===== src/rtl/cache_control_nway.sv =====
// rtl/cache_control_nway.sv - N-way write-back cache controller FSM with burst sequencing and flush walk
module cache_control_nway #(
    parameter int NUM_WAYS  = 4,
    parameter int NUM_SETS  = 8,
    parameter int BURST_LEN = 4,
    localparam int WAY_W    = $clog2(NUM_WAYS),
    localparam int SET_W    = $clog2(NUM_SETS),
    localparam int BEAT_W   = (BURST_LEN > 1) ? $clog2(BURST_LEN) : 1
) (
    input  logic                clk,
    input  logic                rst_n,
    input  logic                mem_read,
    input  logic                mem_write,
    output logic                mem_resp,
    input  logic [NUM_WAYS-1:0] hit,
    input  logic [NUM_WAYS-1:0] valid,
    input  logic [NUM_WAYS-1:0] dirty,
    input  logic [WAY_W-1:0]    plru_way,
    output logic [WAY_W-1:0]    hit_way,
    output logic                plru_update,
    output logic                set_dirty,
    output logic [WAY_W-1:0]    way_sel,
    output logic [BEAT_W-1:0]   beat,
    output logic                wb_rd,
    output logic                alloc_we,
    output logic                alloc_done,
    output logic                clear_dirty,
    input  logic                flush_req,
    output logic                flush_active,
    output logic [SET_W-1:0]    flush_set,
    output logic                flush_done,
    output logic                pmem_read,
    output logic                pmem_write,
    input  logic                pmem_resp
);

    localparam logic [2:0] S_IDLE       = 3'd0;
    localparam logic [2:0] S_WRITE_BACK = 3'd1;
    localparam logic [2:0] S_ALLOCATE   = 3'd2;
    localparam logic [2:0] S_FLUSH_SCAN = 3'd3;
    localparam logic [2:0] S_FLUSH_WB   = 3'd4;

    logic [2:0]        state_q, state_d;
    logic [BEAT_W-1:0] beat_q, beat_d;
    logic [WAY_W-1:0]  way_sel_q, way_sel_d;
    logic [SET_W-1:0]  flush_set_q, flush_set_d;
    logic              flush_done_q, flush_done_d;

    logic              req;
    logic              last_beat;
    logic              last_way;
    logic              last_set;
    logic [WAY_W-1:0]  victim;
    logic              advance;

    function automatic logic [WAY_W-1:0] lowest_set(input logic [NUM_WAYS-1:0] v);
        logic [WAY_W-1:0] idx;
        idx = '0;
        for (int i = NUM_WAYS - 1; i >= 0; i--) begin
            if (v[i]) idx = WAY_W'(i);
        end
        return idx;
    endfunction

    assign req       = mem_read | mem_write;
    assign last_beat = (beat_q == BEAT_W'(BURST_LEN - 1));
    assign last_way  = (way_sel_q == WAY_W'(NUM_WAYS - 1));
    assign last_set  = (flush_set_q == SET_W'(NUM_SETS - 1));
    // Fill invalid ways before evicting anything; PLRU only decides among a full set.
    assign victim    = (~valid != '0) ? lowest_set(~valid) : plru_way;

    assign hit_way    = lowest_set(hit);
    assign way_sel    = way_sel_q;
    assign beat       = beat_q;
    assign flush_set  = flush_set_q;
    assign flush_done = flush_done_q;

    always_comb begin
        state_d      = state_q;
        beat_d       = beat_q;
        way_sel_d    = way_sel_q;
        flush_set_d  = flush_set_q;
        flush_done_d = 1'b0;
        advance      = 1'b0;
        mem_resp     = 1'b0;
        plru_update  = 1'b0;
        set_dirty    = 1'b0;
        wb_rd        = 1'b0;
        alloc_we     = 1'b0;
        alloc_done   = 1'b0;
        clear_dirty  = 1'b0;
        flush_active = 1'b0;
        pmem_read    = 1'b0;
        pmem_write   = 1'b0;

        case (state_q)
            S_IDLE: begin
                if (req) begin
                    if (hit != '0) begin
                        mem_resp    = 1'b1;
                        plru_update = 1'b1;
                        set_dirty   = mem_write;
                    end else begin
                        way_sel_d = victim;
                        state_d   = (valid[victim] && dirty[victim]) ? S_WRITE_BACK : S_ALLOCATE;
                    end
                end else if (flush_req) begin
                    state_d     = S_FLUSH_SCAN;
                    flush_set_d = '0;
                    way_sel_d   = '0;
                end
            end
            S_WRITE_BACK, S_FLUSH_WB: begin
                pmem_write   = 1'b1;
                wb_rd        = 1'b1;
                flush_active = (state_q == S_FLUSH_WB);
                if (pmem_resp) begin
                    if (last_beat) begin
                        beat_d = '0;
                        if (state_q == S_WRITE_BACK) begin
                            state_d = S_ALLOCATE;
                        end else begin
                            clear_dirty = 1'b1;
                            advance     = 1'b1;
                        end
                    end else begin
                        beat_d = beat_q + BEAT_W'(1);
                    end
                end
            end
            S_ALLOCATE: begin
                pmem_read = 1'b1;
                alloc_we  = pmem_resp;
                if (pmem_resp) begin
                    if (last_beat) begin
                        alloc_done = 1'b1;
                        beat_d     = '0;
                        state_d    = S_IDLE;
                    end else begin
                        beat_d = beat_q + BEAT_W'(1);
                    end
                end
            end
            S_FLUSH_SCAN: begin
                flush_active = 1'b1;
                if (valid[way_sel_q] && dirty[way_sel_q]) begin
                    state_d = S_FLUSH_WB;
                end else begin
                    advance = 1'b1;
                end
            end
            default: state_d = S_IDLE;
        endcase

        // Way and set wrap together after the final line, leaving both at zero for the next flush.
        if (advance) begin
            state_d   = S_FLUSH_SCAN;
            way_sel_d = way_sel_q + WAY_W'(1);
            if (last_way) begin
                flush_set_d = flush_set_q + SET_W'(1);
                if (last_set) begin
                    state_d      = S_IDLE;
                    flush_done_d = 1'b1;
                end
            end
        end
    end

    always_ff @(posedge clk) begin
        if (!rst_n) begin
            state_q      <= S_IDLE;
            beat_q       <= '0;
            way_sel_q    <= '0;
            flush_set_q  <= '0;
            flush_done_q <= 1'b0;
        end else begin
            state_q      <= state_d;
            beat_q       <= beat_d;
            way_sel_q    <= way_sel_d;
            flush_set_q  <= flush_set_d;
            flush_done_q <= flush_done_d;
        end
    end

endmodule


===== config.mk =====
export PLATFORM = ihp-sg13g2
export DESIGN_NAME = cache_control_nway
export DESIGN_NICKNAME = d
export VERILOG_FILES = /design/src/rtl/cache_control_nway.sv
export SDC_FILE = /design/constraint.sdc
export NUM_CORES = 1
export LEC_CHECK = 0
export BUFFER_PORTS_ARGS = -buffer_cell sg13g2_buf_4
export CAP_MARGIN = 20
export CORE_AREA = 18 18 83 86
export CTS_BUF_LIST = sg13g2_buf_2 sg13g2_buf_4 sg13g2_buf_8
export DETAILED_ROUTE_END_ITERATION = 8
export DIE_AREA = 0 0 101 104
export GPL_ROUTABILITY_DRIVEN = 1
export HOLD_SLACK_MARGIN = 0.08
export PLACE_DENSITY = 0.67
export REMOVE_ABC_BUFFERS = 1
export SLEW_MARGIN = 20
export SYNTH_ARGS = -nofsm -noshare
export SYNTH_HDL_FRONTEND = slang
export SYNTH_SLANG_ARGS = --single-unit

===== constraint.sdc =====
create_clock -name clk -period 1.3 [get_ports clk]
set_input_delay 0 -clock clk [delete_from_list [all_inputs] [get_ports clk]]
set_output_delay 0 -clock clk [all_outputs]
set_load 0.02 [all_outputs]

==> results of run 1 <==
==> power breakdown <==
part           internal [mW]  switching [mW]  total [mW]
clock                 0.0485          0.0712       0.120
combinational          0.293           0.327       0.621
sequential             0.523          0.0424       0.565
==> placed cells by master, fill, tap and decap left out, types with 2 or more instances in the layout <==
cell and n:
buf_1 12, tiehi 11, dfrbpq_1 10, a221oi_1 2, and2_1 4, nand3_1 3, inv_1 8, nand4_1 6
nor4_2 2, nor2_1 18, buf_2 3, nand2b_1 7, nor3_1 6, o21ai_1 5, buf_4 39, or2_1 4
nand2_1 13, dlygate4sd3_1 2, a21oi_1 9, nand3b_1 2, xor2_1 2, nor2b_1 2, xnor2_1 4
==> state kept, by name, indices dropped and copies added (netlist names) <==
name	count
beat	2
state_q	3
way_sel	2
flush_done	1
flush_set	3
==> logic make-up after synthesis <==
group                  Yosys count  share of synthesized area [%]
other                            1                          0.448
XOR/XNOR                         6                           5.38
flip-flops                      11                           33.3
multiplexers                     2                           3.47
buffers and inverters           11                           5.60
AO/OA/AOI/OAI                   18                           11.2
AND/OR/NAND/NOR                 72                           40.7
==> layout make-up <==
| cell class | instances | area [µm²] | share of cell area (%) |
|---|---|---|---|
| multi-input cells | 98 | 987 | 41.7 |
| flip-flops and latches | 11 | 541 | 22.9 |
| clock inverters | 1 | 5.44 | 0.230 |
| tie cells | 11 | 79.8 | 3.38 |
| repair buffers | 53 | 686 | 29.0 |
| clock buffers | 3 | 27.2 | 1.15 |
| inverters | 7 | 38.1 | 1.61 |
==> per-layer routing <==
layer	vias to the layer above	part of all wire [%]	global-route usage, %
Metal2	433	56	13.7
Metal3	24	42	8.11
Metal4	0	2.4	0
Metal1	536	-	-
Metal5	-	0	0
==> worst reg2reg max path, delay by kind of cell (launching register included) <==
family	cells	stage delay, ps
AND/OR/NAND/NOR	3	250
flip-flops	1	250
buffers and inverters	2	240
AO/OA/AOI/OAI	2	200
multiplexers	1	170
==> timing repair <==
item	4_1_cts	5_1_grt
hold buffers	2	0
setup buffers	0	7
endpoints found under the hold margin	7	0
setup endpoints to repair	0	3
gates resized for setup	0	2
==> worst max-delay path by stage <==
stage	start	to	slack [ps]
final	state_q[0]$_SDFFE_PN0P_	way_sel[1]$_SDFFE_PN0P_	60
after global routing	state_q[0]$_SDFFE_PN0P_	state_q[0]$_SDFFE_PN0P_	-20
after CTS	way_sel[0]$_SDFFE_PN0P_	way_sel[1]$_SDFFE_PN0P_	50
after detailed placement	way_sel[0]$_SDFFE_PN0P_	way_sel[1]$_SDFFE_PN0P_	70
after global placement	way_sel[0]$_SDFFE_PN0P_	way_sel[1]$_SDFFE_PN0P_	100
after floorplan	beat[0]$_SDFFE_PN0P_	state_q[1]$_SDFFE_PN0P_	-40
==> cells in the mapped netlist (all sizes together), types with 2 or more instances <==
| master | number | area share (%) |
|---|---|---|
| a21oi | 10 | 5.9 |
| a221oi | 2 | 1.8 |
| and2 | 4 | 2.2 |
| buf | 4 | 3.2 |
| dfrbpq | 11 | 33 |
| inv | 7 | 2.4 |
| nand2 | 13 | 5.8 |
| nand2b | 8 | 4.8 |
| nand3 | 3 | 1.7 |
| nand3b | 2 | 1.6 |
| nand4 | 6 | 4.0 |
| nor2 | 19 | 8.5 |
| nor2b | 2 | 1.1 |
| nor3 | 7 | 4.4 |
| nor4 | 2 | 2.7 |
| o21ai | 5 | 2.8 |
| or2 | 4 | 2.2 |
| xnor2 | 4 | 3.6 |
| xor2 | 2 | 1.8 |
==> metrics.yaml, run 1 <==
run_status: "finished, final reports clean"
final.setup_skew_ps: 4.44
hold_path_class: "in -> reg"
timing.final.max_slew_violations: 0
path_max_fanout: 7
p_leak_nw: 124
seq_area_frac_synth_pct: 33.3
grt_max_degree: 8
port_buffers: 39
clockBufferDepth: 2
drv_fanout: 0
hold_slack_ps: 127
metal4_length_um: 94
place_area_mm2: 0.00224
grt_first_pass_wirelength_mm: 6.19
clkSinkCount: 11
tightest_slew_ps: 207
antenna_found_initial: 0
hold_viol: 0
clk_latency_ps: 160
cts_root_buffer: "buf_2"
dr.first_iter.drc_count: 67
critPathSlowestCell: "dfrbpq_1"
post-route-period-util_pct: 95.0
postLayoutCoreUtil_pct: 57.2
htree_levels: 1
metal3WireLength_mm: 1.66
synth.ff_latch_count: 11
cp-end-kind: "flop"
path_cells: "buf_1, nand2_1, nor2_1, a21oi_2, buf_1, nor2_1, mux2_1, a21oi_1"
path_clk_slew_ps: 70
fill_cells: 244
stdcell_area_mm2: 0.00236
rows: 17
fin_tns_setup_ps: 0
fmax_ghz: 0.810
yosysUniqueCellTypes: 30
relSlewSlack_pct: 91.8
drive_gt1_share_pct: 26.6
total_power_mw: 1.31
antenna_cells: 0
synth_cells: 121
wl_per_cell_um: 21.5
min_to: "way_sel[1]$_SDFFE_PN0P_"
core_mm2: 0.00413
finalNetCount: 205
synthFlopType: "dfrbpq_1"
layout_min_cycle_time_ps: 1240
powerDensity_mw_per_mm2: 552
vias_per_cell: 5.40
ys_warn_count: 1
io_pins: 40
dp_slack_ps: 69.8
reg2reg_slack_ps: 60
die_height_um: 104
fin_cells: 184
whs_path_depth: 4
critical_path_required_ps: 1340
routed_wirelength_mm: 3.96
cp.depth: 8
start_kind: "flop"
syn_avg_cell_area_um2: 13.4
cts_buffers: 3
slowest_delay_ps: 250
die_width_um: 101
place_congestion: 0.564
grt.overflow.total: 0
syn_area_mm2: 0.00162
dpl.hpwl_mm: 3.34
hold_path_startpoint: "valid[0]"
setup_ws_ps: 64.8
dp.cells: 171
grt_pass1_vias: 1007
critPathArrivalTime_ps: 1270
taps: 0
r2r_cells: 8
grt_use_total_pct: 5.23
maxCapViolations: 0
worst-path-buf-inv: 2
wl_metal2_mm: 2.20
die-area_mm2: 0.0105
setup_violations: 0
reg2reg_from: "state_q[0]$_SDFFE_PN0P_"
drt_pass1_iterations: 4
syn_to_final_growth_pct: 45.9
drcViolationCount: 0
detail-route-antenna-nets: 0
cp_top_family: "flip-flops"
vias: 993
vdd_drop_max_v: 0.00570
worstSetupPathType: "reg -> reg"
cts_tree: "done"
start_util_pct: 39.2
r2r_end: "way_sel[1]$_SDFFE_PN0P_"
Note: power is estimated with default switching activity, not from simulation.
==> run 2, diff against run 1 <==
Settings changed: ABC_AREA from default to 1, CORE_AREA 18 18 83 86 to 18 18 84 87, DIE_AREA 0 0 101 104 to 0 0 102 105.
==> run 2 against run 1 <==
Cell count is 22% higher. Clock skew fell by 2.5 ps. Register-to-register slack got worse by 60 ps. Critical path depth is 6 higher. Non-clock buffer count grew 3. Largest power group unchanged.
==> metrics.yaml, run 2 <==
run_status: "finished, final reports clean"
dpl.hpwl_mm: 3.60  # +7.8%
dp_slack_ps: -38.1  # -108 ps
fin_tns_setup_ps: 0  # unchanged
finalNetCount: 246  # +20%
crit_start: "way_sel[0]$_SDFFE_PN0P_"
grt.overflow.total: 0  # unchanged
drive_gt1_share_pct: 30.2  # +3.6 points
cts_tree: "done"
wl_per_cell_um: 19.4  # -9.7%
synth_comb_area_leader: "simple AND/OR/NAND/NOR gates"
clkSinkCount: 11  # unchanged
hold_path_startpoint: "hit[0]"
clk_latency_ps: 160  # about the same
core_mm2: 0.00447  # +8.3%
synth_common_cells: "31 x inv_1, 31 x nand2_1, 22 x nor2_1"
cp_top_family: "simple AND/OR/NAND/NOR gates"
cp_common_cell: "nand2_2"
htree_levels: 1  # unchanged
rsz0062_at_grt: "true"
reg2reg_slack_ps: 4  # -60 ps
r2r_cells: 14  # +6
synth-xor-area-share_pct: 0  # -5.4 points
syn_avg_cell_area_um2: 10.7  # -20%
layout_commonest_cell: "buf_4"
path_max_fanout: 6  # -1
setup_ws_ps: 4.08  # -60.7 ps
hold_viol: 0  # unchanged
final.setup_skew_ps: 1.94  # -2.50 ps
layout_common_cells: "39 x buf_4, 31 x inv_1, 29 x nand2_1"
port_buffers: 39  # unchanged
critPathArrivalTime_ps: 1350  # +80 ps
grt_first_pass_wirelength_mm: 6.72  # +8.6%
synth_cells: 157  # +30%
grt_max_degree: 7  # -1
total_power_mw: 1.24  # -5.4%
powerDensity_mw_per_mm2: 486  # -12%
maxCapViolations: 0  # unchanged
synthSimpleGateAreaFrac_pct: 45.9  # +5.2 points
antenna_cells: 0  # unchanged
grt_pass1_vias: 1159  # +15%
setup_violations: 0  # unchanged
relSlewSlack_pct: 91.2  # -0.60 points
clockBufferDepth: 2  # unchanged
critical_path_required_ps: 1350  # about the same
post-route-period-util_pct: 99.7  # +4.7 points
drt_pass1_iterations: 4  # unchanged
synth_compound_area_share_pct: 9.95  # -1.2 points
p_leak_nw: 136  # +9.2%
whs_path_depth: 3  # -1
layout_min_cycle_time_ps: 1300  # +60.7 ps
path_clk_slew_ps: 70  # about the same
synth.ff_latch_count: 11  # unchanged
rows: 18  # +1
vdd_drop_max_v: 0.00937  # +64%
tightest_slew_ps: 222  # +15.0 ps
min_to: "hit_way[1]"
place_congestion: 0.501  # -11%
grt_use_total_pct: 5.60  # +0.37 points
synth_top_area_cell: "dfrbpq_1"
routed_wirelength_mm: 4.37  # +10%
reg2reg_from: "way_sel[0]$_SDFFE_PN0P_"
start_kind: "flop"
fmax_ghz: 0.772  # -4.7%
dr.first_iter.drc_count: 75  # +12%
detail-route-antenna-nets: 0  # unchanged
syn_area_mm2: 0.00168  # +3.5%
critPathSlowestCell: "dfrbpq_2"
timing.final.max_slew_violations: 0  # unchanged
worst-path-buf-inv: 2  # unchanged
muxShareOfSynthArea_pct: 0  # -3.5 points
die_height_um: 105  # +0.96%
synth.area.top_cells: "dfrbpq_1 32%, nand2_1 13%, inv_1 10%, nor2_1 9.5%, nor3_1 7.0%"
io_pins: 40  # unchanged
taps: 0  # unchanged
yosysUniqueCellTypes: 19  # -37%
vias_per_cell: 5.18  # -4.1%
syn_to_final_growth_pct: 51.5
cts_buffers: 3  # unchanged
synth_top_area_share_pct: 32.1  # -1.1 points
drcViolationCount: 0  # unchanged
worstSetupPathType: "reg -> reg"
vias: 1165  # +17%
drv_fanout: 0  # unchanged
cp.depth: 14  # +6
antenna_found_initial: 0  # unchanged
postLayoutCoreUtil_pct: 56.8  # -0.43 points
slowest_delay_ps: 230  # -20 ps
cp-end-kind: "flop"
synthFlopType: "dfrbpq_1"
ys_warn_count: 1  # unchanged
start_util_pct: 37.5  # -1.7 points
path_cells: "inv_4, nand2_2, nor2_2, nor2_2, nand2_2, nand2_2, nand2_2, nand2_2, nor2_2, nand2_2, o21ai_1, buf_1, nor3_2, nor2_1"
hold_path_class: "in -> out"
seq_area_frac_synth_pct: 32.1  # -1.1 points
cts_root_buffer: "buf_2"
die-area_mm2: 0.0107  # +2.0%
r2r_end: "state_q[0]$_SDFFE_PN0P_"
die_width_um: 102  # +0.99%
-- run 2: cell types whose count changed after synthesis, moves of 4 or more --
cell | before | now
nand4_1 | 6 | 0
nand2_1 | 13 | 31
nand2b_1 | 7 | 2
nand3_1 | 3 | 11
nand2_2 | 0 | 6
inv_1 | 7 | 31
or2_1 | 4 | 0
xnor2_1 | 4 | 0
nor3_1 | 6 | 13
-- run 2: what timing repair did --
item                                    in CTS  in global routing
setup buffers                                3                  6
pin swaps                                    2                 13
endpoints found under the hold margin        8                  0
endpoints found under the setup margin       6                  8
hold buffers                                 2                  0
gates resized for setup                      2                 16
-- run 2: worst reg2reg max path, stage delays in order (launching register included) --
cell and delay, ps:
dfrbpq_2 230, inv_4 50, nand2_2 70, nor2_2 70
nor2_2 50, nand2_2 40, nand2_2 60, nand2_2 40
nand2_2 70, nor2_2 80, nand2_2 60, o21ai_1 170
buf_1 120, nor3_2 30, nor2_1 50
-- run 2: layout make-up --
type | instances | area (µm²)
timing repair buffer | 56 | 708
fill | 278 | 1930
sequential | 11 | 543
multi-input combinational | 111 | 996
clock inverter | 1 | 5.44
tie | 11 | 79.8
clock buffer | 3 | 27.2
inverter | 32 | 181
-- run 2: worst max-delay path by stage --
stage                                         end  slack (ps)
after CTS                 state_q[1]$_SDFFE_PN0P_          20
after global placement    state_q[2]$_SDFFE_PN0P_          60
final                     state_q[0]$_SDFFE_PN0P_           4
after detailed placement  state_q[1]$_SDFFE_PN0P_         -40
after global routing      state_q[0]$_SDFFE_PN0P_        -120
after floorplan           state_q[1]$_SDFFE_PN0P_        -190
-- run 2: where the power goes --
group          switching [mW]  internal, mW
logic                   0.323         0.252
registers              0.0269         0.515
clock network          0.0708        0.0485
total                   0.420         0.815
-- run 2: logic make-up after synthesis --
family          after synthesis
simple gates                 93
other cells                   1
buf+inv                      34
compound gates               18
flops                        11
-- run 2: metrics by stage --
step / instance area [µm²] / hold WS (ps) / std cells
floorplan: 1730 / 55.9 / 165
global placement: 2350 / 181 / 211
detailed placement: 2350 / 186 / 211
CTS: 2440 / 192 / 220
global route: 2540 / 199 / 225
finish: 2540 / 190 / 225
-- run 2: metal layers --
metal	track usage [%]	wire, µm	vias up
Metal1	-	-	624
Metal2	15.6	2430	514
Metal3	7.98	1810	27
Metal4	0	133	0
Metal5	0	0	-
==> run 3, diff against run 2 <==
Settings changed: PLACE_DENSITY 0.67 to default.
==> run 3 against run 2 <==
Critical path depth fell by 1. Power rose by 5.2%. Count of clock-buffer cells in the layout did not move. First-iteration DRC count rose by 12%. Sequential share of layout area fell by 0.51 points. Clock skew rose by 8.1 ps. Cell area rose by 2.4%. Clock power rose by 8%. Flip-flop and latch count did not move. Routed wire length rose by 1.7%. Non-clock buffer count rose by 8. Via count rose by 3.3%. Largest cell class unchanged. Largest power group unchanged. Highest routed layer unchanged.
==> metrics.yaml, run 3 (synthesis results as in run 2) <==
path_clk_slew_ps: 80  # about the same
metal4_length_um: 95  # -29%
cp-end-kind: "flop"
reg2reg_slack_ps: 1  # about the same
grt_first_pass_wirelength_mm: 6.91  # +2.8%
critical_path_required_ps: 1360  # about the same
drive_gt1_share_pct: 27.5  # -2.8 points
critPathArrivalTime_ps: 1360  # about the same
dpl.hpwl_mm: 3.59  # -0.14%
antenna_found_initial: 0  # unchanged
syn_to_final_growth_pct: 55.2
hold_viol: 0  # unchanged
core_mm2: 0.00447  # unchanged
vias_per_cell: 5.17  # -0.20%
cp_common_cell: "nand2_2"
slowest_delay_ps: 240  # about the same
final.setup_skew_ps: 9.99  # +8.05 ps
tightest_slew_ps: 265  # +43.6 ps
post-route-period-util_pct: 99.9  # +0.23 points
clockBufferDepth: 2  # unchanged
layout_common_cells: "37 x buf_4, 31 x inv_1, 28 x nand2_1"
timing.final.max_slew_violations: 0  # unchanged
start_util_pct: 37.5  # unchanged
cts_buffers: 3  # unchanged
port_buffers: 39  # unchanged
detail-route-antenna-nets: 0  # unchanged
place_area_mm2: 0.00236  # +0.31%
dp_slack_ps: -27.1  # +11.0 ps
antenna_cells: 0  # unchanged
worst-path-buf-inv: 1  # -1
critPathSlowestCell: "dfrbpq_2"
io_pins: 40  # unchanged
drt_pass1_iterations: 4  # unchanged
run_status: "finished, final reports clean"
dr.first_iter.drc_count: 84  # +12%
reg2reg_from: "way_sel[0]$_SDFFE_PN0P_"
die-area_mm2: 0.0107  # unchanged
worstSetupPathType: "reg -> reg"
cp_top_family: "simple AND/OR/NAND/NOR gates"
r2r_cells: 13  # -1
routed_wirelength_mm: 4.45  # +1.7%
layout_commonest_cell: "buf_4"
die_height_um: 105  # unchanged
grt_use_total_pct: 5.79  # +0.19 points
taps: 0  # unchanged
grt_pass1_vias: 1148  # -0.95%
wl_per_cell_um: 19.1  # -1.8%
relSlewSlack_pct: 89.4  # -1.7 points
total_power_mw: 1.30  # +5.2%
setup_violations: 0  # unchanged
stdcell_area_mm2: 0.00260  # +2.4%
path_max_fanout: 5  # -1
drcViolationCount: 0  # unchanged
p_leak_nw: 132  # -2.8%
min_to: "hit_way[0]"
wl_metal2_mm: 2.70  # +11%
setup_ws_ps: 1.07  # -3.01 ps
layout_min_cycle_time_ps: 1300  # +3.01 ps
hold_path_class: "in -> out"
rows: 18  # unchanged
r2r_end: "state_q[0]$_SDFFE_PN0P_"
rsz0062_at_grt: "true"
path_cells: "nand2_2, nor2_1, nor2_1, nand2_1, nand2_2, nand2_2, nand2_2, nor2_2, nand2_2, o21ai_1, buf_1, nor3_1, nor2_1"
htree_levels: 1  # unchanged
finalNetCount: 254  # +3.3%
metal3WireLength_mm: 1.65  # -8.7%
grt.overflow.total: 0  # unchanged
grt_max_degree: 7  # unchanged
vias: 1204  # +3.3%
maxCapViolations: 0  # unchanged
hold_slack_ps: 182  # -7.42 ps
place_congestion: 0.501  # about the same
vdd_drop_max_v: 0.0103  # +10%
start_kind: "flop"
fmax_ghz: 0.770  # -0.23%
clk_latency_ps: 170  # about the same
powerDensity_mw_per_mm2: 500  # +2.8%
die_width_um: 102  # unchanged
clkSinkCount: 11  # unchanged
cts_root_buffer: "buf_2"
drv_fanout: 0  # unchanged
cts_tree: "done"
whs_path_depth: 3  # unchanged
hold_path_startpoint: "hit[0]"
top_layer: "Metal4"
## run 3: changes by cell type in the layout (fill, tap and decap cells not counted), sizes merged
cell,before,now
buf,57,65
## run 3: tightest hold or removal path: cells and delay by family
| family | cells | cell delay (ps) |
|---|---|---|
| AOI/OAI and AO/OA | 1 | 30 |
| buffers and inverters | 2 | 150 |
## run 3: per-stage QoR
step / cells / TNS [ps] / utilization (%)
final: 233 / 0 / 58.2
after detailed placement: 212 / -27.1 / 52.7
after global routing: 233 / -601 / 58.2
after floorplan: 165 / -189 / -
after global placement: 212 / 0 / 52.7
after CTS: 223 / 0 / 55.1
## run 3: how the worst max path moves through the flow
stage	start	endpoint	slack [ps]	cells after the start
after CTS	pmem_resp	way_sel[0]$_SDFFE_PN0P_	30	14
final	way_sel[0]$_SDFFE_PN0P_	state_q[0]$_SDFFE_PN0P_	1	13
after global routing	way_sel[0]$_SDFFE_PN0P_	state_q[0]$_SDFFE_PN0P_	-130	13
after global placement	way_sel[0]$_SDFFE_PN0P_	state_q[1]$_SDFFE_PN0P_	40	12
after detailed placement	way_sel[0]$_SDFFE_PN0P_	state_q[1]$_SDFFE_PN0P_	-30	12
after floorplan	way_sel[0]$_SDFFE_PN0P_	state_q[1]$_SDFFE_PN0P_	-190	11
## run 3: what timing repair did
| action | in CTS | in global routing |
|---|---|---|
| endpoints found under the setup margin | 5 | 10 |
| resized for setup | 2 | 14 |
| pin swaps | 1 | 6 |
| hold buffers | 2 | 0 |
| hold endpoints to repair | 10 | 0 |
| setup buffers | 5 | 10 |
## run 3: final cells by class
| type | count | area, µm² |
|---|---|---|
| Clock inverter | 1 | 5.44 |
| Clock buffer | 3 | 27.2 |
| Multi-Input combinational cell | 111 | 980 |
| Sequential cell | 11 | 543 |
| Fill cell | 272 | 1870 |
| Inverter | 32 | 181 |
| Tie cell | 11 | 79.8 |
| Timing Repair Buffer | 64 | 786 |
## run 3: power by group
part	internal [mW]	switching (mW)
clock	0.0487	0.0787
sequential	0.514	0.0269
combinational	0.295	0.337
## run 3: routing by layer
metal | track usage (%) | vias to the layer above
Metal4 | 0 | 0
Metal2 | 17.7 | 548
Metal3 | 7.18 | 17
Metal5 | 0 | -
Metal1 | - | 639
